--- src/rtl/ppu_hazard_pkg.sv ---
`default_nettype none
// ============================================================================
// Module   : ppu_hazard_pkg
// Purpose  : Shared encodings and helpers for the PPU hazard/forwarding
//            control block: forwarding mux selects, hazard FSM states and
//            the register-match predicate used by both forwarding and
//            load-use detection.
// Revision : 1.0 - initial release
// ============================================================================
package ppu_hazard_pkg;

    // Operand mux selects for the ID-stage PA/PB forwarding multiplexers
    localparam logic [1:0] FWD_RF  = 2'b00;
    localparam logic [1:0] FWD_EX  = 2'b01;
    localparam logic [1:0] FWD_MEM = 2'b10;
    localparam logic [1:0] FWD_WB  = 2'b11;

    // Load-use stall FSM encoding
    localparam int         HZ_STATE_W = 1;
    localparam logic [0:0] RUN        = 1'b0;
    localparam logic [0:0] STALL      = 1'b1;

    // Architectural register index width (x0..x31)
    localparam int REG_W = 5;

    // A later stage can supply a source operand only when the ID instruction
    // really reads that source, the stage really writes the register file,
    // and the destination is not x0 (x0 writes are discarded).
    function automatic logic reg_match(
        input logic             uses,
        input logic             rf_enable,
        input logic [REG_W-1:0] rd,
        input logic [REG_W-1:0] src
    );
        return uses && rf_enable && (rd != '0) && (rd == src);
    endfunction

endpackage : ppu_hazard_pkg
`default_nettype wire

--- src/rtl/forwarding_select.sv ---
`default_nettype none
// ============================================================================
// Module   : forwarding_select
// Purpose  : Combinational forwarding select for one ID-stage source operand.
//            Picks the youngest in-flight producer (EX > MEM > WB), falling
//            back to the register file when no stage matches.
// Revision : 1.0 - initial release
// ============================================================================
module forwarding_select
    import ppu_hazard_pkg::*;
(
    input  logic [REG_W-1:0] src,
    input  logic             uses,
    input  logic [REG_W-1:0] ex_rd,
    input  logic             ex_rf_enable,
    input  logic [REG_W-1:0] mem_rd,
    input  logic             mem_rf_enable,
    input  logic [REG_W-1:0] wb_rd,
    input  logic             wb_rf_enable,
    output logic [1:0]       sel
);

    logic hit_ex;
    logic hit_mem;
    logic hit_wb;

    assign hit_ex  = reg_match(uses, ex_rf_enable,  ex_rd,  src);
    assign hit_mem = reg_match(uses, mem_rf_enable, mem_rd, src);
    assign hit_wb  = reg_match(uses, wb_rf_enable,  wb_rd,  src);

    // Youngest producer wins so the operand sees the most recent write
    always_comb begin
        sel = FWD_RF;
        if (hit_ex) begin
            sel = FWD_EX;
        end else if (hit_mem) begin
            sel = FWD_MEM;
        end else if (hit_wb) begin
            sel = FWD_WB;
        end
    end

endmodule : forwarding_select
`default_nettype wire

--- src/rtl/hazard_forwarding_unit.sv ---
`default_nettype none
// ============================================================================
// Module   : hazard_forwarding_unit
// Purpose  : Pipeline control for the PPU stage registers. Produces operand
//            forwarding selects, load-use stalls (LOAD_LAT cycles long),
//            branch/JAL flushes and saturating stall/flush event counters.
// Revision : 1.0 - initial release
// ============================================================================
module hazard_forwarding_unit
    import ppu_hazard_pkg::*;
#(
    parameter int LOAD_LAT = 1,
    parameter int CNT_W    = 16
) (
    input  logic             clk,
    input  logic             Reset,
    input  logic [REG_W-1:0] ID_RS1,
    input  logic [REG_W-1:0] ID_RS2,
    input  logic             ID_Uses_RS1,
    input  logic             ID_Uses_RS2,
    input  logic             ID_JAL_Instr,
    input  logic [REG_W-1:0] EX_RD,
    input  logic             EX_RF_Enable,
    input  logic             EX_Load_Instr,
    input  logic [REG_W-1:0] MEM_RD,
    input  logic             MEM_RF_Enable,
    input  logic [REG_W-1:0] WB_RD,
    input  logic             WB_RF_Enable,
    input  logic             Branch_Taken,
    output logic             PC_LE,
    output logic             IF_ID_LE,
    output logic             ID_EX_Nop,
    output logic             IF_ID_Cond_Flush,
    output logic             IF_ID_Uncond_Flush,
    output logic             ID_EX_Cond_Flush,
    output logic [1:0]       Fwd_A_Sel,
    output logic [1:0]       Fwd_B_Sel,
    output logic [CNT_W-1:0] Stall_Count,
    output logic [CNT_W-1:0] Flush_Count
);

    // Cycles still to be stalled after the detection cycle
    localparam int               REM_W      = (LOAD_LAT > 1) ? $clog2(LOAD_LAT) : 1;
    localparam logic [REM_W-1:0] REM_RELOAD = REM_W'(LOAD_LAT - 1);

    logic [HZ_STATE_W-1:0] state;
    logic [HZ_STATE_W-1:0] state_next;
    logic [REM_W-1:0]      remaining;
    logic [REM_W-1:0]      remaining_next;

    logic [1:0] sel_a_raw;
    logic [1:0] sel_b_raw;
    logic       load_use;
    logic       stall_active;
    logic       flush_any;

    // ------------------------------------------------------------------
    // Operand forwarding
    // ------------------------------------------------------------------
    forwarding_select u_fwd_a (
        .src           (ID_RS1),
        .uses          (ID_Uses_RS1),
        .ex_rd         (EX_RD),
        .ex_rf_enable  (EX_RF_Enable),
        .mem_rd        (MEM_RD),
        .mem_rf_enable (MEM_RF_Enable),
        .wb_rd         (WB_RD),
        .wb_rf_enable  (WB_RF_Enable),
        .sel           (sel_a_raw)
    );

    forwarding_select u_fwd_b (
        .src           (ID_RS2),
        .uses          (ID_Uses_RS2),
        .ex_rd         (EX_RD),
        .ex_rf_enable  (EX_RF_Enable),
        .mem_rd        (MEM_RD),
        .mem_rf_enable (MEM_RF_Enable),
        .wb_rd         (WB_RD),
        .wb_rf_enable  (WB_RF_Enable),
        .sel           (sel_b_raw)
    );

    // A load in EX cannot forward its data yet; the dependent ID
    // instruction must wait until the load reaches MEM.
    assign load_use = EX_Load_Instr &&
                      (reg_match(ID_Uses_RS1, EX_RF_Enable, EX_RD, ID_RS1) ||
                       reg_match(ID_Uses_RS2, EX_RF_Enable, EX_RD, ID_RS2));

    // ------------------------------------------------------------------
    // Load-use stall FSM
    // ------------------------------------------------------------------

    // State register: reset aborts any stall in progress
    always_ff @(posedge clk) begin
        if (Reset) begin
            state     <= RUN;
            remaining <= '0;
        end else begin
            state     <= state_next;
            remaining <= remaining_next;
        end
    end

    // Next state: a taken branch discards the stalled instruction, so it
    // always returns the FSM to RUN
    always_comb begin
        state_next     = state;
        remaining_next = remaining;
        if (Branch_Taken) begin
            state_next     = RUN;
            remaining_next = '0;
        end else begin
            case (state)
                RUN: begin
                    if (load_use && (LOAD_LAT > 1)) begin
                        state_next     = STALL;
                        remaining_next = REM_RELOAD;
                    end
                end
                STALL: begin
                    if (remaining <= REM_W'(1)) begin
                        state_next     = RUN;
                        remaining_next = '0;
                    end else begin
                        remaining_next = remaining - REM_W'(1);
                    end
                end
                default: begin
                    state_next     = RUN;
                    remaining_next = '0;
                end
            endcase
        end
    end

    // Outputs: stall/flush controls, all forced idle while in reset
    always_comb begin
        stall_active = 1'b0;
        if (!Reset && !Branch_Taken) begin
            stall_active = (state == STALL) || ((state == RUN) && load_use);
        end

        PC_LE              = !stall_active;
        IF_ID_LE           = !stall_active;
        ID_EX_Nop          = stall_active;
        IF_ID_Cond_Flush   = !Reset && Branch_Taken;
        ID_EX_Cond_Flush   = !Reset && Branch_Taken;
        // A JAL held in ID by a stall keeps its redirect until it is released
        IF_ID_Uncond_Flush = !Reset && ID_JAL_Instr && !stall_active;
        Fwd_A_Sel          = Reset ? FWD_RF : sel_a_raw;
        Fwd_B_Sel          = Reset ? FWD_RF : sel_b_raw;
    end

    assign flush_any = IF_ID_Cond_Flush || IF_ID_Uncond_Flush || ID_EX_Cond_Flush;

    // ------------------------------------------------------------------
    // Saturating bring-up event counters
    // ------------------------------------------------------------------

    // Stall counter: one count per cycle the PC is held
    always_ff @(posedge clk) begin
        if (Reset) begin
            Stall_Count <= '0;
        end else if (!PC_LE && (Stall_Count != '1)) begin
            Stall_Count <= Stall_Count + CNT_W'(1);
        end
    end

    // Flush counter: one count per cycle with any flush asserted
    always_ff @(posedge clk) begin
        if (Reset) begin
            Flush_Count <= '0;
        end else if (flush_any && (Flush_Count != '1)) begin
            Flush_Count <= Flush_Count + CNT_W'(1);
        end
    end

endmodule : hazard_forwarding_unit
`default_nettype wire
--- config.mk ---
export PLATFORM = asap7
export DESIGN_NAME = hazard_forwarding_unit
export DESIGN_NICKNAME = d
export VERILOG_FILES = /design/src/rtl/ppu_hazard_pkg.sv /design/src/rtl/forwarding_select.sv /design/src/rtl/hazard_forwarding_unit.sv
export SDC_FILE = /design/constraint.sdc
export NUM_CORES = 1
export LEC_CHECK = 0
export BUFFER_PORTS_ARGS = -buffer_cell BUFx4_ASAP7_75t_R
export CAP_MARGIN = 20
export CORE_UTILIZATION = 52
export CORNER = TC
export CTS_CLUSTER_DIAMETER = 30
export CTS_CLUSTER_SIZE = 14
export DETAILED_ROUTE_END_ITERATION = 7
export HOLD_SLACK_MARGIN = 5.0
export PLACE_DENSITY = 0.81
export SETUP_SLACK_MARGIN = 20.0
export SLEW_MARGIN = 20
export SYNTH_ARGS = -nofsm -noshare
export SYNTH_HDL_FRONTEND = slang
export SYNTH_SLANG_ARGS = --single-unit
--- constraint.sdc ---
# times in ps, capacitances in fF
create_clock -name clk -period 670 [get_ports clk]
set_clock_uncertainty 15 [all_clocks]
set_input_delay 201 -clock clk [delete_from_list [all_inputs] [get_ports clk]]
set_output_delay 201 -clock clk [all_outputs]
set_load 0.5 [all_outputs]
==> parameters.txt, run 1 <==
Parameter                              Value

Synth
  Most numerous cell in the Yosys netlist ... INVx1_ASAP7_75t_R
  Number of instances in the synthesized netlist ... 251
  Syn avg cell area ... 0.124 sq um
  Number of library cell types mapped by synthesis ... 24
  Top-area cell type share of the netlist area ... 29.9%
  Fraction of registers with async set/reset ... 0%
  Share of synthesized area occupied by flip-flops and latches ... 29.9%
  Count of yosys warnings during synthesis ... 1
  Cell area after technology mapping ... 31.2 sq um
  Most frequent cells after synthesis ... 41 x INVx1_ASAP7_75t_R, 32 x DFFHQNx1_ASAP7_75t_R, 28 x XNOR2x2_ASAP7_75t_R
  Main flop type after synthesis ... DFFHQNx1_ASAP7_75t_R
  Synth Net Count ... 286
  Post-synthesis register bit count ... 32
  Area leader, netlist ... DFFHQNx1_ASAP7_75t_R
  Main area contributors after synthesis ... DFFHQNx1_ASAP7_75t_R 30%, XNOR2x2_ASAP7_75t_R 14%, INVx1_ASAP7_75t_R 5.8%

Setup path
  Start of the worst register-to-register path ... Flush_Count[0]
  Worst Path Required ... 454 ps
  Crit-path slowest cell ... OR4x1_ASAP7_75t_R
  Largest fanout on the critical path ... 7
  Startpoint kind of the worst setup timing path ... input pin
  Slack of the worst reg-to-reg path ... 257 ps
  CP peak stage delay ... 44 ps
  Reg2Reg Depth ... 7
  Worst Path Arrival ... 422 ps
  Cell family with most CP delay ... simple AND/OR/NAND/NOR gates
  Critical register-to-register path endpoint ... Flush_Count[12]
  Type of the setup path with the least slack ... input pin to output pin
  Buffers & Inverters on Critical Path ... 2
  Critical-path cell list ... BUFx4 > XOR2x2 > OR4x1 > OR4x1 > AO21x2 > AND2x2 > BUFx4
  Crit path depth ... 7
  Endpoint kind of the worst setup timing path ... output pin

Clocking
  Number of levels in the clock H-tree ... 2
  Maximum root-to-sink buffer count ... 2
  CTS root buf ... BUFx2_ASAP7_75t_R
  TritonCTS clock tree ... done
  Num CTS Buffers ... 5
  # Post-CTS Setup Buffers ... 0
  Clock transition time at the flip-flop clock pins of the worst setup and hold paths ... 29 ps
  Number of clock sinks ... 32
  Latest clock arrival within the worst-skew pair ... 50 ps

Timing
  Total negative slack ... 0 ps
  Number of hold violations in the final report ... 0
  Unrepaired setup endpoints after global routing ... false
  Post-route fraction of the period consumed by the critical path ... 95.2%
  Number of pins exceeding their max-slew limit in the final report ... 0
  Final setup violation count ... 0
  Max Clk Rate ... 1570 MHz
  Relative max-transition margin ... 70.1%
  Worst hold slack after final layout ... 40.6 ps
  Worst-margin pin slew ... 95.8 ps
  Final min period ... 638 ps

Drt
  Number of remaining DRC errors ... 0
  Post-detailed-route via-to-cell ratio ... 6.32
  WL/cell ... 1.60 um
  Iteration-0 DRC count of the detailed router ... 23
  Drt total wl ... 613 um
  Pre-Repair DR Iteration Count ... 2
  DR WL M4 ... 70 um
  Detail Route M3 WL ... 294 um
  Post-route ant nets ... 0
  Wl on M2 ... 226 um
  Routed vias ... 2415

Die
  X dimension of the die ... 9.74 um
  Initial Util ... 53.7%
  Overall die height ... 9.74 um
  Standard-cell rows ... 28
  Placeable Area ... 58.0 sq um
  Area enclosed by the die boundary ... 94.9 sq um
  Number of ports placed on the die boundary ... 77

Layout
  Fillcell total ... 309
  # diodes ... 0
  Share of layout cells above drive strength 1 ... 47.9%
  Final core area utilization ... 70.0%
  Layout area overhead ... 30.3%
  Final layout net count ... 361

Placed design
  Placed wire-length estimate after detailed placement ... 524 um
  Number of buffers added on ports ... 76
  Final RePlAce weighted congestion ... 0.555

Power and ir drop
  Peak VDD IR ... 0.887 mV
  Power per cell area ... 2790 nW/um^2
  Leak ... 41.6 nW

Hold path
  Hold WC Path Type ... flip-flop to flip-flop
  Start point of the worst hold path ... Stall_Count[15]
  Hold Crit Depth ... 1
  Destination of the worst hold path ... Stall_Count[15]

Global route
  First-pass GRT wire length ... 1030 um
  GRT Util Overall ... 8.21%
  Maximum number of pins on one net before global-route repair ... 17
  Global route total overflow ... 0
  Vias in the first global route ... 2322

Run status
  Run status ... complete, no violations

Run
  Max-capacitance violation count ... 0
final cells by class:
| cell class | count | area [sq um] | area share [%] |
|---|---|---|---|
| timing repair buffer | 79 | 8.02 | 19.8 |
| clock buffer | 7 | 0.642 | 1.58 |
| tap | 56 | 1.63 | 4.02 |
| sequential | 32 | 9.33 | 23.0 |
| multi-input combinational | 167 | 19.2 | 47.2 |
| inverter | 41 | 1.79 | 4.42 |
worst max-delay path by stage:
stage	start	to	slack, ps
final	ID_RS2[2]	IF_ID_Uncond_Flush	32
after global routing	ID_RS2[2]	IF_ID_Uncond_Flush	25
after CTS	ID_RS2[2]	IF_ID_Uncond_Flush	23
after detailed placement	ID_RS2[2]	IF_ID_Uncond_Flush	24
after global placement	ID_RS2[2]	IF_ID_Uncond_Flush	26
after floorplan	ID_RS2[2]	IF_ID_Uncond_Flush	39
state kept, by name, indices dropped and copies added (netlist names):
signal	count
Stall_Count	16
Flush_Count	16
report_power, final:
part	internal, mW	leakage [nW]	switching, mW
sequential	0.0566	7.01	0.000756
clock	0.0153	0.716	0.0181
combinational	0.0142	33.9	0.00828
total	0.0861	41.6	0.0271
through the flow:
step	worst slack, ps	cells	instance area, sq um	total power, mW
finish	32.1	382	40.6	0.113
global route	25.3	382	40.6	0.116
CTS	23.3	382	40.6	0.114
detailed placement	24.2	375	39.9	0.0824
global placement	26.2	375	39.9	0.0823
floorplan	39.3	251	31.2	0.0733
cells in the final DEF, fill, tap and decap left out:
cell type / synthesis / final
BUFx4_ASAP7_75t_R: 0 / 76
OAI21x1_ASAP7_75t_R: 4 / 4
OA211x2_ASAP7_75t_R: 5 / 5
NAND2x1_ASAP7_75t_R: 8 / 8
AND4x1_ASAP7_75t_R: 10 / 10
DFFHQNx1_ASAP7_75t_R: 32 / 32
AND3x2_ASAP7_75t_R: 2 / 2
INVx1_ASAP7_75t_R: 41 / 41
OR4x1_ASAP7_75t_R: 17 / 17
AND3x1_ASAP7_75t_R: 15 / 15
NOR3x1_ASAP7_75t_R: 2 / 2
AO21x1_ASAP7_75t_R: 5 / 4
AND2x2_ASAP7_75t_R: 14 / 14
AOI211x1_ASAP7_75t_R: 3 / 3
BUFx10_ASAP7_75t_R: 0 / 1
XOR2x2_ASAP7_75t_R: 10 / 10
OA21x2_ASAP7_75t_R: 9 / 9
BUFx3_ASAP7_75t_R: 0 / 3
OR3x1_ASAP7_75t_R: 14 / 14
XNOR2x2_ASAP7_75t_R: 28 / 28
AO21x2_ASAP7_75t_R: 0 / 1
NOR2x1_ASAP7_75t_R: 7 / 7
BUFx2_ASAP7_75t_R: 10 / 6
AOI21x1_ASAP7_75t_R: 4 / 4
XNOR2x1_ASAP7_75t_R: 2 / 2
NAND2x2_ASAP7_75t_R: 1 / 1
OR5x1_ASAP7_75t_R: 7 / 7
cell families after synthesis:
| kind of cell | Yosys count | share of synthesized area [%] |
|---|---|---|
| AOI/OAI and AO/OA | 30 | 10.9 |
| xor gates and xnor gates | 40 | 20.7 |
| buffers and inverters | 52 | 8.56 |
| DFF | 32 | 29.9 |
| and+or+nand+nor | 97 | 29.9 |
layer usage:
| layer | share of wire, % | track usage, % |
|---|---|---|
| M3 | 48 | 16.3 |
| M5 | 3.4 | 2.73 |
| M2 | 37 | 16.5 |
| M7 | 0 | 0 |
| M4 | 11 | 4.47 |
| M6 | 0 | 0 |
what timing repair did:
| action | 4_1_cts | 5_1_grt |
|---|---|---|
| gates resized for setup | 0 | 1 |
| endpoints found under the hold margin | 0 | 0 |
| endpoints found under the setup margin | 0 | 1 |
| hold buffers | 0 | 0 |
Note: power is estimated with default switching activity, not from simulation.
==> run 2: changes to the inputs <==
MAX_ROUTING_LAYER = M5   (was not set)
==> run 2 against run 1 <==
Effect of this change: worst setup slack gained 0.69 ps; flip-flop and latch count is the same; fmax grew 0.11%; combinational power is essentially flat; non-clock buffer count is the same; critical path depth is the same; highest routed layer unchanged.
==> parameters.txt, run 2 (same netlist as run 1, synthesis figures left out) <==
Parameter                              Value

Layout
  Largest registers in the final layout ... Flush_Count x16, Stall_Count x16
  Fillcell total ... 321 (+3.9%)
  # diodes ... 0 (unchanged)
  Register area ... 9.33 sq um (unchanged)
  Area occupied by multi-input gates ... 19.2 sq um (unchanged)
  Most frequent standard cell in the layout excluding fill and tap cells ... BUFx4_ASAP7_75t_R
  Layout area overhead ... 30.1%
  Share of layout cells above drive strength 1 ... 47.9% (unchanged)
  Final layout net count ... 361 (unchanged)
  Commonest cells after routing, fill and taps aside ... 76 x BUFx4_ASAP7_75t_R, 41 x INVx1_ASAP7_75t_R, 32 x DFFHQNx1_ASAP7_75t_R, 28 x XNOR2x2_ASAP7_75t_R, 17 x OR4x1_ASAP7_75t_R

Timing
  Unrepaired setup endpoints after global routing ... false
  Max Clk Rate ... 1570 MHz (+0.11%)
  Total negative slack ... 0 ps (unchanged)
  Post-route fraction of the period consumed by the critical path ... 95.1% (-0.10 points)
  Relative max-transition margin ... 70.8% (+0.78 points)
  Number of pins exceeding their max-slew limit in the final report ... 0 (unchanged)
  Worst Setup Slack, final ... 32.7 ps (+0.692 ps)
  Final setup violation count ... 0 (unchanged)
  Final min period ... 637 ps (-0.692 ps)
  Worst hold slack after final layout ... 40.6 ps (-0.0524 ps)
  Worst-margin pin slew ... 93.3 ps (-2.49 ps)
  Number of hold violations in the final report ... 0 (unchanged)

Setup path
  Crit-path slowest cell ... OR4x1_ASAP7_75t_R
  Startpoint kind of the worst setup timing path ... input pin
  CP peak stage delay ... 44 ps (about the same)
  Worst Path Arrival ... 421 ps (about the same)
  Buffers & Inverters on Critical Path ... 2 (unchanged)
  Cell family with most CP delay ... simple AND/OR/NAND/NOR gates
  Type of the setup path with the least slack ... input pin to output pin
  Endpoint kind of the worst setup timing path ... output pin
  Worst Path Required ... 454 ps (about the same)
  Critical-path cell list ... BUFx4 > XOR2x2 > OR4x1 > OR4x1 > AO21x2 > AND2x2 > BUFx4
  Largest fanout on the critical path ... 7 (unchanged)

Drt
  Wl on M2 ... 248 um (+9.7%)
  Iteration-0 DRC count of the detailed router ... 38 (+65%)
  DR WL M4 ... 50 um (-29%)
  Pre-Repair DR Iteration Count ... 3 (+1)
  Drt total wl ... 619 um (+0.98%)
  WL/cell ... 1.62 um (+0.98%)
  Number of remaining DRC errors ... 0 (unchanged)
  Post-route ant nets ... 0 (unchanged)
  Routed vias ... 2353 (-2.6%)
  Post-detailed-route via-to-cell ratio ... 6.16 (-2.6%)
  Detail Route M3 WL ... 296 um (+0.68%)
  Uppermost metal layer occupied by signal nets ... M5

Placed design
  Placed wire-length estimate after detailed placement ... 528 um (+0.61%)
  Place WS ... 24.6 ps (+0.388 ps)
  Final RePlAce weighted congestion ... 0.608 (+9.6%)
  Number of buffers added on ports ... 76 (unchanged)

Die
  Number of ports placed on the die boundary ... 77 (unchanged)
  Initial Util ... 53.7% (unchanged)
  Overall die height ... 9.74 um (unchanged)
  Area enclosed by the die boundary ... 94.9 sq um (unchanged)
  Placeable Area ... 58.0 sq um (unchanged)
  Standard-cell rows ... 28 (unchanged)
  X dimension of the die ... 9.74 um (unchanged)

Hold path
  Hold WC Path Type ... flip-flop to flip-flop

Power and ir drop
  Leak ... 41.5 nW (-0.25%)
  Power per cell area ... 2750 nW/um^2 (-1.4%)
  Peak VDD IR ... 0.804 mV (-9.4%)

Global route
  Global route total overflow ... 0 (unchanged)
  Vias in the first global route ... 2319 (-0.13%)
  Maximum number of pins on one net before global-route repair ... 17 (unchanged)
  First-pass GRT wire length ... 1030 um (about the same)
  GRT Util Overall ... 10.6% (+2.4 points)

Run status
  Run status ... complete, no violations

Clocking
  Latest clock arrival within the worst-skew pair ... 50 ps (about the same)
  CTS root buf ... BUFx2_ASAP7_75t_R
  TritonCTS clock tree ... done
  Num CTS Buffers ... 5 (unchanged)
  Number of levels in the clock H-tree ... 2 (unchanged)
  Clock transition time at the flip-flop clock pins of the worst setup and hold paths ... 30 ps (about the same)
  Number of clock sinks ... 32 (unchanged)
  Maximum root-to-sink buffer count ... 2 (unchanged)

Run
  Max-capacitance violation count ... 0 (unchanged)
run 2: cell types whose count changed in the layout (fill, tap and decap cells not counted):
cell                before  now
BUFx10_ASAP7_75t_R       1    0
BUFx2_ASAP7_75t_R        6    5
BUFx4f_ASAP7_75t_R       0    2
run 2: area by class of cell:
type | instances | share of cell area (%)
Sequential cell | 32 | 23.0
Tap cell | 56 | 4.03
Timing Repair Buffer | 79 | 19.8
Multi-Input combinational cell | 167 | 47.3
Inverter | 41 | 4.42
Clock buffer | 7 | 1.47
run 2: power breakdown:
group	internal (mW)	switching [mW]	leakage [nW]
registers	0.0566	0.000752	7.01
logic	0.0142	0.00826	33.9
clock network	0.0130	0.0187	0.614
total	0.0838	0.0277	41.5
run 2: worst reg2reg max path: cells and delay by family, from the launching register on:
family | cells | stage delay, ps
and+or+nand+nor | 6 | 279
DFF | 1 | 82
AOI/OAI and AO/OA | 1 | 29
run 2: timing repair:
item / 4_1_cts / 5_1_grt
gates resized for setup: 0 / 1
setup buffers: 0 / 0
setup endpoints to repair: 0 / 1
hold buffers: 0 / 0
hold endpoints to repair: 0 / 0
run 2: path summary, 6_finish.rpt:
path	startpoint	to	slack, ps	depth (start not counted)
worst max-delay path	ID_RS2[2]	IF_ID_Uncond_Flush	33	7
worst min-delay path	Stall_Count[15]	Stall_Count[15]	41	1
worst min register to register	Stall_Count[15]	Stall_Count[15]	41	1
worst max register to register	Flush_Count[0]	Flush_Count[12]	257	7
run 2: per-stage QoR:
| step | cell area, sq um | total power, mW | instances | utilization, % |
|---|---|---|---|---|
| CTS | 40.5 | 0.112 | 382 | 69.9 |
| global placement | 39.9 | 0.0823 | 375 | 68.9 |
| detailed placement | 39.9 | 0.0824 | 375 | 68.9 |
| floorplan | 31.2 | 0.0733 | 251 | - |
| global route | 40.5 | 0.115 | 382 | 69.9 |
| finish | 40.5 | 0.112 | 382 | 69.9 |
run 2: per-layer routing:
layer,vias up,track usage (%)
M5,0,2.90
M2,1192,17.5
M3,135,16.1
M6,0,-
M1,992,-
M7,-,-
M4,34,3.25
==> run 3: changes to the inputs <==
CORE_UTILIZATION = 56   (was 52)
MAX_ROUTING_LAYER = not set   (was M5)
PLACE_DENSITY = 0.87   (was 0.81)
clock period = 800 ps   (was 670 ps; I/O delays follow)
==> run 3 against run 2 <==
Effect of this change: clock power down 16%; via count grew 0.76%; sequential power shrank 16%; highest routed layer unchanged; combinational power shrank 16%; largest cell class unchanged; power shrank 16%; worst hold slack improved by 0.16 ps; worst setup slack better by 48 ps; utilization grew 5.1 points; register-to-register slack improved by 130 ps; count of clock-buffer cells in the layout stayed put; cell count is 0.52% lower.
==> parameters.txt, run 3 (same netlist as run 1, synthesis figures left out) <==
Parameter                              Value

Placed design
  Placed wire-length estimate after detailed placement ... 539 um (+2.2%)
  Final RePlAce weighted congestion ... 0.551 (-9.4%)
  Placed cells ... 373 (-0.53%)
  Post-DP Area ... 39.9 sq um (-0.15%)
  Number of buffers added on ports ... 76 (unchanged)

Drt
  Wl on M2 ... 229 um (-7.7%)
  WL/cell ... 1.68 um (+3.6%)
  Number of remaining DRC errors ... 0 (unchanged)
  Pre-Repair DR Iteration Count ... 4 (+1)
  Drt total wl ... 638 um (+3.1%)
  Iteration-0 DRC count of the detailed router ... 46 (+21%)
  Post-detailed-route via-to-cell ratio ... 6.24 (+1.3%)
  Detail Route M3 WL ... 302 um (+2.0%)
  Routed vias ... 2371 (+0.76%)
  Post-route ant nets ... 0 (unchanged)
  DR WL M4 ... 81 um (+62%)

Global route
  Maximum number of pins on one net before global-route repair ... 19 (+2)
  First-pass GRT wire length ... 1050 um (+1.6%)
  GRT Util Overall ... 9.17% (-1.5 points)
  Global route total overflow ... 0 (unchanged)
  Vias in the first global route ... 2345 (+1.1%)

Setup path
  Startpoint kind of the worst setup timing path ... input pin
  Critical-path cell list ... BUFx4 > XOR2x2 > OR4x1 > OR4x1 > AO21x1 > AND2x2 > BUFx4
  Crit-path slowest cell ... OR4x1_ASAP7_75t_R
  Type of the setup path with the least slack ... input pin to output pin
  CP peak stage delay ... 43 ps (about the same)
  Worst Path Arrival ... 465 ps (+43 ps)
  Endpoint kind of the worst setup timing path ... output pin
  Largest fanout on the critical path ... 6 (-1)
  Worst Path Required ... 545 ps (+91 ps)

Layout
  Area occupied by multi-input gates ... 19.2 sq um (about the same)
  Final layout net count ... 361 (unchanged)
  Share of layout cells above drive strength 1 ... 47.5% (-0.31 points)
  Area of all placed cells without fillers ... 40.5 sq um (-0.18%)
  Fillcell total ... 284 (-12%)
  Final core area utilization ... 75.0% (+5.1 points)
  # diodes ... 0 (unchanged)
  Commonest cells after routing, fill and taps aside ... 76 x BUFx4_ASAP7_75t_R, 41 x INVx1_ASAP7_75t_R, 32 x DFFHQNx1_ASAP7_75t_R, 28 x XNOR2x2_ASAP7_75t_R, 17 x OR4x1_ASAP7_75t_R
  Layout area overhead ... 29.9%
  Register area ... 9.33 sq um (unchanged)
  Filler-free cell count of the finished design ... 380 (-0.52%)
  Largest registers in the final layout ... Flush_Count x16, Stall_Count x16
  Most frequent standard cell in the layout excluding fill and tap cells ... BUFx4_ASAP7_75t_R

Die
  X dimension of the die ... 9.46 um (-2.9%)
  Initial Util ... 57.8% (+4.0 points)
  Area enclosed by the die boundary ... 89.5 sq um (-5.7%)
  Number of ports placed on the die boundary ... 77 (unchanged)
  Placeable Area ... 53.9 sq um (-7.0%)
  Standard-cell rows ... 27 (-3.6%)
  Overall die height ... 9.46 um (-2.9%)

Timing
  Unrepaired setup endpoints after global routing ... false
  Relative max-transition margin ... 74.5% (+3.7 points)
  Number of pins exceeding their max-slew limit in the final report ... 0 (unchanged)
  Post-route fraction of the period consumed by the critical path ... 90.0%
  Max Clk Rate ... 1390 MHz
  Worst-margin pin slew ... 81.5 ps (-11.8 ps)
  Final setup violation count ... 0 (unchanged)
  Number of hold violations in the final report ... 0 (unchanged)
  Total negative slack ... 0 ps (unchanged)
  Final min period ... 720 ps

Clocking
  Num CTS Buffers ... 5 (unchanged)
  Latest clock arrival within the worst-skew pair ... 50 ps (about the same)
  Hold-fix buffers, CTS ... 0 (unchanged)
  # Post-CTS Setup Buffers ... 0 (unchanged)
  CTS-repair resized insts ... 0 (unchanged)
  Number of clock sinks ... 32 (unchanged)
  TritonCTS clock tree ... done
  CTS root buf ... BUFx2_ASAP7_75t_R
  Maximum root-to-sink buffer count ... 2 (unchanged)
  Clock transition time at the flip-flop clock pins of the worst setup and hold paths ... 30 ps (about the same)
  Number of levels in the clock H-tree ... 2 (unchanged)

Power and ir drop
  Leak ... 41.5 nW (-0.13%)
  Total power draw ... 93.7 uW (-16%)
  Peak VDD IR ... 0.657 mV (-18%)
  Power per cell area ... 2310 nW/um^2 (-16%)

Run status
  Run status ... complete, no violations

Hold path
  Hold WC Path Type ... flip-flop to flip-flop

Run
  Max-capacitance violation count ... 0 (unchanged)
-- run 3: cell count changes in the layout (fill, tap and decap cells not counted) --
cell,delta
AO21x2_ASAP7_75t_R,-1
AO21x1_ASAP7_75t_R,+1
-- run 3: final timing paths --
path	cells past startpoint	from	endpoint	slack [ps]
setup reg to reg	7	Flush_Count[0]	Flush_Count[12]	388
hold / removal	1	Stall_Count[15]	Stall_Count[15]	41
setup / recovery	7	ID_RS2[2]	IF_ID_Uncond_Flush	80
hold reg to reg	1	Stall_Count[15]	Stall_Count[15]	41
-- run 3: cell type report --
cell class / count / area share (%)
multi-input cells: 167 / 47.3
flip-flops and latches: 32 / 23.1
repair buffers: 79 / 19.8
inverters: 41 / 4.43
well taps: 54 / 3.89
clock buffers: 7 / 1.48
-- run 3: report_power, final --
group / total [mW] / switching, mW / internal (mW)
Sequential: 0.0480 / 0.000614 / 0.0474
Clock: 0.0266 / 0.0157 / 0.0109
Combinational: 0.0190 / 0.00708 / 0.0119
-- run 3: routing by layer --
layer,up-vias,global-route usage [%],part of all wire [%]
M7,-,0,0
M6,0,0,0
M5,0,2.85,3.9
M4,35,5.46,13
M3,144,18.3,47
M2,1200,18.1,36
M1,992,-,-
-- run 3: critical path, delay by kind of cell --
kind / cells / cell delay, ps
xor gates and xnor gates: 1 / 27
and+or+nand+nor: 3 / 110
AOI/OAI and AO/OA: 1 / 38
buffers and inverters: 2 / 50
-- run 3: metrics by stage --
stage	worst slack, ps	hold slack [ps]
floorplan	91.3	39.6
global placement	83.5	41.3
detailed placement	81.6	41.5
CTS	80.7	41.1
global route	76.0	42.8
finish	80.3	40.7
